[config.mk]
export PLATFORM = ihp-sg13g2
export DESIGN_NAME = bus_memory_responder
export DESIGN_NICKNAME = d
export VERILOG_FILES = /design/src/rtl/bus_mem_pkg.sv /design/src/rtl/bus_ram.sv /design/src/rtl/bus_memory_responder.sv
export SDC_FILE = /design/constraint.sdc
export NUM_CORES = 2
export LEC_CHECK = 0
export BUFFER_PORTS_ARGS = -buffer_cell sg13g2_buf_2
export CORE_MARGIN = 30
export CORE_UTILIZATION = 58
export DETAILED_ROUTE_END_ITERATION = 7
export PLACE_DENSITY = 0.77
export REMOVE_ABC_BUFFERS = 1
export SLEW_MARGIN = 20
export SYNTH_ARGS = -nofsm -noshare
export SYNTH_HDL_FRONTEND = slang
export SYNTH_SLANG_ARGS = --single-unit
[constraint.sdc]
create_clock -name clk -period 5 [get_ports clk]
set_clock_uncertainty 0.1 [all_clocks]
set_input_delay 0.25 -clock clk [delete_from_list [all_inputs] [get_ports clk]]
set_output_delay 0.25 -clock clk [all_outputs]
set_load 0.01 [all_outputs]
[src/rtl/bus_mem_pkg.sv]
// Shared constants and state type for the CPU-side memory responder.
package bus_mem_pkg;

   localparam int DEF_ADDR_W = 8;
   localparam int DEF_DATA_W = 8;

   localparam logic [7:0] DEF_IO_IN_ADDR  = 8'hFE;
   localparam logic [7:0] DEF_IO_OUT_ADDR = 8'hFF;

   typedef enum logic {
      LOAD = 1'b0,
      RUN  = 1'b1
   } state_t;

endpackage

[src/rtl/bus_ram.sv]
// Single-port synchronous-read RAM; a same-address write returns the old byte.
module bus_ram #(
   parameter int ADDR_W = 8,
   parameter int DATA_W = 8
) (
   input  logic              clk,
   input  logic              rst,
   input  logic              re,
   input  logic              we,
   input  logic [ADDR_W-1:0] addr,
   input  logic [DATA_W-1:0] wdata,
   output logic [DATA_W-1:0] rdata
);

   logic [DATA_W-1:0] mem [0:(1<<ADDR_W)-1];

   // Array is deliberately not reset so a reload can keep earlier contents.
   always_ff @(posedge clk) begin
      if (we) mem[addr] <= wdata;
   end

   always_ff @(posedge clk or posedge rst) begin
      if (rst)     rdata <= '0;
      else if (re) rdata <= mem[addr];
   end

endmodule

[src/rtl/bus_memory_responder.sv]
// Memory responder for the 8-bit CPU: program loader, 256-byte RAM and two I/O bytes.
//
//   state | meaning
//   LOAD  | CPU held; loader bytes written to RAM from load_ptr upward
//   RUN   | CPU runs; reads/writes served from RAM or the I/O bytes
module bus_memory_responder
   import bus_mem_pkg::*;
#(
   parameter int                ADDR_W      = DEF_ADDR_W,
   parameter int                DATA_W      = DEF_DATA_W,
   parameter logic [ADDR_W-1:0] IO_IN_ADDR  = DEF_IO_IN_ADDR,
   parameter logic [ADDR_W-1:0] IO_OUT_ADDR = DEF_IO_OUT_ADDR
) (
   input  logic              clk,
   input  logic              rst,
   input  logic [ADDR_W-1:0] addr,
   input  logic [DATA_W-1:0] wdata,
   input  logic              we,
   output logic [DATA_W-1:0] rdata,
   output logic              cpu_run,
   input  logic [DATA_W-1:0] load_data,
   input  logic              load_valid,
   input  logic              load_last,
   output logic              load_ready,
   input  logic              load_start,
   input  logic [DATA_W-1:0] io_in,
   output logic [DATA_W-1:0] io_out,
   output logic              io_strobe
);

   state_t            state;
   logic [ADDR_W-1:0] load_ptr;
   logic              io_sel;
   logic [DATA_W-1:0] io_q;

   logic              ram_re;
   logic              ram_we;
   logic [ADDR_W-1:0] ram_addr;
   logic [DATA_W-1:0] ram_wdata;
   logic [DATA_W-1:0] ram_rdata;

   // The loader owns the RAM port in LOAD, the CPU owns it in RUN.
   always_comb begin
      ram_re    = 1'b0;
      ram_we    = 1'b0;
      ram_addr  = addr;
      ram_wdata = wdata;
      if (state == LOAD) begin
         ram_we    = load_valid;
         ram_addr  = load_ptr;
         ram_wdata = load_data;
      end else begin
         ram_re = 1'b1;
         ram_we = we && (addr != IO_OUT_ADDR);
      end
   end

   bus_ram #(
      .ADDR_W (ADDR_W),
      .DATA_W (DATA_W)
   ) u_ram (
      .clk   (clk),
      .rst   (rst),
      .re    (ram_re),
      .we    (ram_we),
      .addr  (ram_addr),
      .wdata (ram_wdata),
      .rdata (ram_rdata)
   );

   always_ff @(posedge clk or posedge rst) begin
      if (rst) begin
         state      <= LOAD;
         load_ptr   <= '0;
         cpu_run    <= 1'b0;
         load_ready <= 1'b1;
         io_out     <= '0;
         io_strobe  <= 1'b0;
      end else begin
         io_strobe <= 1'b0;
         case (state)
            LOAD: begin
               if (load_valid) begin
                  load_ptr <= load_ptr + ADDR_W'(1);
                  // Last byte, or the pointer is about to wrap on a full image.
                  if (load_last || (load_ptr == '1)) begin
                     state      <= RUN;
                     cpu_run    <= 1'b1;
                     load_ready <= 1'b0;
                  end
               end
            end
            RUN: begin
               if (we && (addr == IO_OUT_ADDR)) begin
                  io_out    <= wdata;
                  io_strobe <= 1'b1;
               end
               if (load_start) begin
                  state      <= LOAD;
                  load_ptr   <= '0;
                  cpu_run    <= 1'b0;
                  load_ready <= 1'b1;
               end
            end
            default: state <= LOAD;
         endcase
      end
   end

   // io_in is captured alongside the RAM read so both paths share one cycle of latency.
   always_ff @(posedge clk or posedge rst) begin
      if (rst) begin
         io_sel <= 1'b0;
         io_q   <= '0;
      end else if (state == RUN) begin
         io_sel <= (addr == IO_IN_ADDR);
         io_q   <= io_in;
      end
   end

   assign rdata = io_sel ? io_q : ram_rdata;

endmodule

* Word-level counts from Yosys, hierarchy flattened
Memory sizes are Yosys's and may differ from the RTL's. A register that Yosys moved wholly into a read port is not among the register bits. Index checks and enable logic that the tools add are counted.
Word-level totals: memories 1, output and inout port bits 19, flip-flop bits (word level) 29, bits of input ports 38, bits in writable memories 2048, word-level logic and storage cells 48
Operators by class: bitwise logic cells 1, reductions and logical operators 6, add/subtract/negate cells 1, mux-type cells 24, equality and inequality tests 7
Memory list:
- u_ram.mem | words 256, width 8, rd ports 1, clocked after memory_dff 1, write ports 1, RTL line bus_ram.sv:15 | logic [DATA_W-1:0] mem [0:(1<<ADDR_W)-1];
Operators by type and width (count):
- two-way mux 8 bit | 5
- == test 8 bit (second input constant) | 3
- one-hot mux 8 bit (2 select lines) | 1
- two-way mux 1 bit | 15
- adder 8 x 1 -> 8 bit (second input constant) | 1
- != test 8 bit (second input constant) | 1
- one-hot mux 1 bit (2 select lines) | 3
- != test 2 bit (second input constant) | 2
- AND reduction 2 bit | 2
- AND reduction 3 bit | 1
- logical AND 1 bit | 2
- != test 2 x 1 -> 1 bit (second input constant) | 1
- logical OR 1 bit | 1
- NOT 1 bit | 1

* Logic depth before layout (Yosys ltp)
depth after elaboration 5, gate-level depth with buffers 15, depth with buffers taken out 8

* Modules after synthesis
Synthesis repeated with hierarchy kept, for this count alone.
Second synthesis, totals: cells, all modules 6599, area total of the unflattened synthesis 181904.0 sq um
Modules (own cells, without submodules):
- bus_ram | area an instance 179039.2 sq um, cells each 6455, instances 1, seq. area each 100721.0 sq um
- bus_memory_responder | area an instance 2864.8 sq um, cells each 144, instances 1, seq. area each 1420.7 sq um

* Least setup slack after synthesis
OpenSTA, ideal clock, no wires.
path type input to register, start input addr[1], end register u_ram.rdata[4] (read register of u_ram.mem), stages on the path 11, path slack 3.207 ns, arrival 1.563 ns, setup time 0.131 ns, path through buf_4 > mux2_2 > buf_16 > buf_16 > buf_8 > buf_4 > mux4_1 > mux2_1 > a221oi_1 > and4_1 > a22oi_1
On the way: cells in the longest elaborated chain, start to end 1
Ends and longest elaborated chain:
- from (decl) | RTL line bus_memory_responder.sv:16 | input logic [ADDR_W-1:0] addr,
- two-way mux 8 bit | RTL line bus_memory_responder.sv:48 | if (state == LOAD) begin
- to (decl) | RTL line bus_ram.sv:12 | output logic [DATA_W-1:0] rdata
No other way between the ends. A chain may end at the register's enable or synchronous reset.

* Final worst setup path
start register state, end memory u_ram.mem[117][2]
On the way: cells in the longest elaborated chain, start to end 3, elaborated cells between the ends (all ways) 5
Ends and longest elaborated chain:
- from (decl) | RTL line bus_memory_responder.sv:31 | state_t state;
- from (signal assigned) | RTL line bus_memory_responder.sv:73 | state <= LOAD;
- from (signal assigned) | RTL line bus_memory_responder.sv:87 | state <= RUN;
- from (signal assigned) | RTL line bus_memory_responder.sv:99 | state <= LOAD;
- two-way mux 1 bit | RTL line bus_memory_responder.sv:48
- two-way mux 1 bit | RTL line bus_ram.sv:19 | if (we) mem[addr] <= wdata;
- two-way mux 1 bit (not written as such) | RTL line bus_ram.sv:19
- to (decl) | RTL line bus_ram.sv:15
Several ways; a longest one is shown, not always the timed one.

==> summary.md <==
| Metric | Value |
|---|---|
| Status | `finished with violations` |
| Failing checks | `fanout limit` |
| Initial core utilization | `0.584` |
| Mux share of post-synthesis cell area | `0.112` |
| Fraction of layout cells with a size suffix above 1 | `0.0410` |
| Fin nets | `12000` |
| Worst skew pair latency | `0.47 ns` |
| Slew margin rel. | `0.496` |
| Top cells by area, synth | `dfrbpq_1 55%, nor2_1 8.2%, a21oi_1 8.0%` |
| Complex-gate fraction of the synthesized area | `0.114` |
| Period utilisation layout | `0.814` |
| Tapcell count | `0` |
| Yosys reg bits | `between 2000 and 2500` |
| Final hold viol count | `0` |
| Synth Flop Type | `dfrbpq_1` |
| Critical path's slowest cell | `nand2_1` |
| Worst VDD drop | `0.00593 V` |
| Area Growth Syn to Fin | `12.3%` |
| Netlist cell types | `41` |
| CP peak stage delay | `between 0.5 and 0.6 ns` |
| Fillers | `14300` |
| CTS tree | `built` |
| Post-CTS sizing | `0` |
| RSZ-0062 raised after global routing | `false` |
| DRC Markers | `0` |
| Port Buf Inserts | `between 50 and 60` |
| Crit path capture type | `flop` |
| Initial antenna violation count | `8` |
| Post-layout min period | `~4.1 ns` |
| Simple-gate share of the synthesized area | `0.126` |
| Synth top cells by count | `2103 x nor2_1, 2085 x dfrbpq_1, 1645 x a21oi_1, 556 x nand2_1, 493 x o21ai_1` |
| Area leader, netlist | `dfrbpq_1` |
| Via count | `between 70000 and 80000` |
| Max-cap violation count | `0` |
| Critical Path RT | `approximately 5.2 ns` |
| Clock-pin slew on the worst setup and hold paths | `0.03 ns` |
| Global-route wire length before repair | `630000 um` |
| Drt pass-1 iters | `7` |
| Seq/Total Area, Yosys | `0.548` |
| Synth warnings | `1` |
| IO Count | `57` |
| DRT iter0 DRCs | `6390` |
| Die height | `627 um` |
| Combinational family with the most area after synthesis | `simple AND/OR/NAND/NOR gates` |
| Width of the die | `627 um` |
| Hold Crit Class | `input port to flop` |
| Post-Syn Area | `186000 um2` |
| CTS Sinks | `roughly 2100` |
| Maximum root-to-sink buffer count | `4` |
| Max-fanout violation count | `3` |
| Crit path from | `state` |
| Core area | `319000 um2` |
| Gp weighted congestion | `0.623` |
| Worst r2r src | `state` |
| Hold Crit Start | `load_data[7]` |
| Die area | `393000 um2` |
| Overflow after GRT | `0` |
| HPWL Detailed | `338000 um` |
| Post-synth top area share | `0.548` |
| Buf/Inv on CP | `9` |
| Setup Viol. Count Final | `0` |
| WS Path Type | `flop to flop` |
| Leak Pwr | `8250 nW` |
| Routed wire per std cell | `approximately 37 um` |
| Fmax achieved | `~250 MHz` |
| Worst Path Arrival | `4.29 ns` |
| Syn Area/Cell | `20.0 um2` |
| Worst-path maximum fanout | `8` |
| Mapped Cells | `roughly 9300` |
| Family with the most delay on the worst path | `buffers and inverters` |
| CTS H-tree lvls | `6` |
| Most frequent CP cell | `buf_1` |
| Largest net degree at the start of global routing | `17` |
| Root buffer cell | `buf_16` |
| CP Cell Sequence | `buf_1, buf_1, buf_1, buf_1, buf_1, nand3b_1, o21ai_1, buf_1, nand2_1, buf_1, nor2_1, buf_1, buf_1, nor2_1, a21oi_1` |
| Leading cell type by number of instances after synthesis | `nor2_1` |
| Final Max Tran Viols | `0` |
| Power density cells | `243 nW/um2` |
| Vias/cell | `6.58` |
| Final Routed Wirelength | `438000 um` |
| XOR/XNOR Fraction of Synth Area | `0.000545` |
| CP Launch Type | `flop` |
| Post-Route Setup TNS | `0 ns` |
| Hold Slack | `around 0.16 ns` |
| ANT nets after route | `0` |
| CTS Buf Count | `342` |
| All-Layer GR Usage | `0.138` |
| Worst Tran Pin Value | `1.26 ns` |
| Vias in the first global route | `77300` |
| Row count | `about 150` |
## repair_timing
action,in CTS,in global routing
hold buffers,25,0
hold endpoints to repair,33,0
setup buffers,0,0
## final cells by class
cell class / count / area (um2) / area share
multi-input cells: 6105 / 65800 / 0.314
diodes: 9 / 49.0 / 0.000234
flip-flops and latches: 2085 / 102000 / 0.488
clock buffers: 358 / 16200 / 0.0775
tie cells: 2048 / 14900 / 0.0710
inverters: 30 / 167 / 0.000798
repair buffers: 1327 / 10100 / 0.0481
## layout by cell type (no fill, tap or decap), types with 6 or more instances in the layout
cell,n
antennanp,9
or2_1,35
buf_16,357
nor3_1,29
nor4_1,60
tiehi,2048
inv_1,28
nand2_2,9
nor2_2,14
nand3_1,83
mux4_1,374
dlygate4sd3_1,25
and2_1,42
o21ai_1,493
and3_1,23
mux2_1,362
buf_1,1213
nand4_1,39
a21oi_1,1645
a22oi_1,112
buf_2,83
dfrbpq_1,2085
and4_1,11
a221oi_1,19
nor2_1,2103
nor2b_1,10
nor4_2,8
nand2b_1,9
or4_1,6
a21o_1,30
nand3b_1,12
nand2_1,556
## flip-flops by register name (all words and copies together) (netlist names)
signal and cells:
io_out 8, cpu_run 1, state 1, u_ram.rdata 8, u_ram.mem 2048, load_ptr 8, io_q 8, io_strobe 1
load_ready 1, io_sel 1
## final timing paths
path                            cells after the start  slack (ns)                end
max in group asynchronous                           6        3.43          io_out[3]
worst max-delay path                               15        0.93  u_ram.mem[117][2]
min in group asynchronous                           3        0.41            io_q[2]
worst max register to register                     15        0.93  u_ram.mem[117][2]
worst min register to register                      2        0.18   u_ram.mem[37][7]
worst min-delay path                                4        0.16  u_ram.mem[151][7]
## stage by stage
stage / util / power [mW] / std cells / setup WS, ns / instance area (um2)
global placement: 0.604 / 34.8 / 11600 / 1.20 / 193000
CTS: 0.656 / 50.5 / 12000 / 1.06 / 209000
floorplan: - / 38.4 / 10300 / -5.44 / 183000
global route: 0.656 / 51.9 / 12000 / 0.771 / 209000
detailed placement: 0.604 / 35.0 / 11600 / 1.12 / 193000
finish: 0.656 / 50.8 / 12000 / 0.929 / 209000
## power by group
part	total [mW]	switching, mW	internal (mW)
Sequential	26.2	0.731	25.5
Combinational	8.87	4.69	4.18
Clock	15.7	5.26	10.4
Total	50.8	10.7	40.1
## layer usage
metal / up-vias / global-route usage / wire (um)
Metal4: 345 / 0.0250 / 40000
Metal5: - / 0.00792 / 8450
Metal3: 3705 / 0.211 / 183000
Metal1: 37200 / - / -
Metal2: 37400 / 0.320 / 206000
## worst reg2reg max path, stage delays in order (launching register included)
cell      delay, ns
dfrbpq_1       0.27
buf_1          0.22
buf_1          0.19
buf_1          0.17
buf_1          0.18
buf_1          0.20
nand3b_1       0.15
o21ai_1        0.16
buf_1          0.26
nand2_1        0.52
buf_1          0.38
nor2_1         0.48
buf_1          0.30
buf_1          0.21
nor2_1         0.06
a21oi_1        0.07
## kinds of logic after synthesis
| group | count (synthesis) |
|---|---|
| mux | 737 |
| compound gates | 2301 |
| other cells | 1 |
| flops | 2085 |
| simple gates | 3060 |
| xor+xnor | 7 |
| buf+inv | 1136 |
Power figures use the tool's default switching activity.
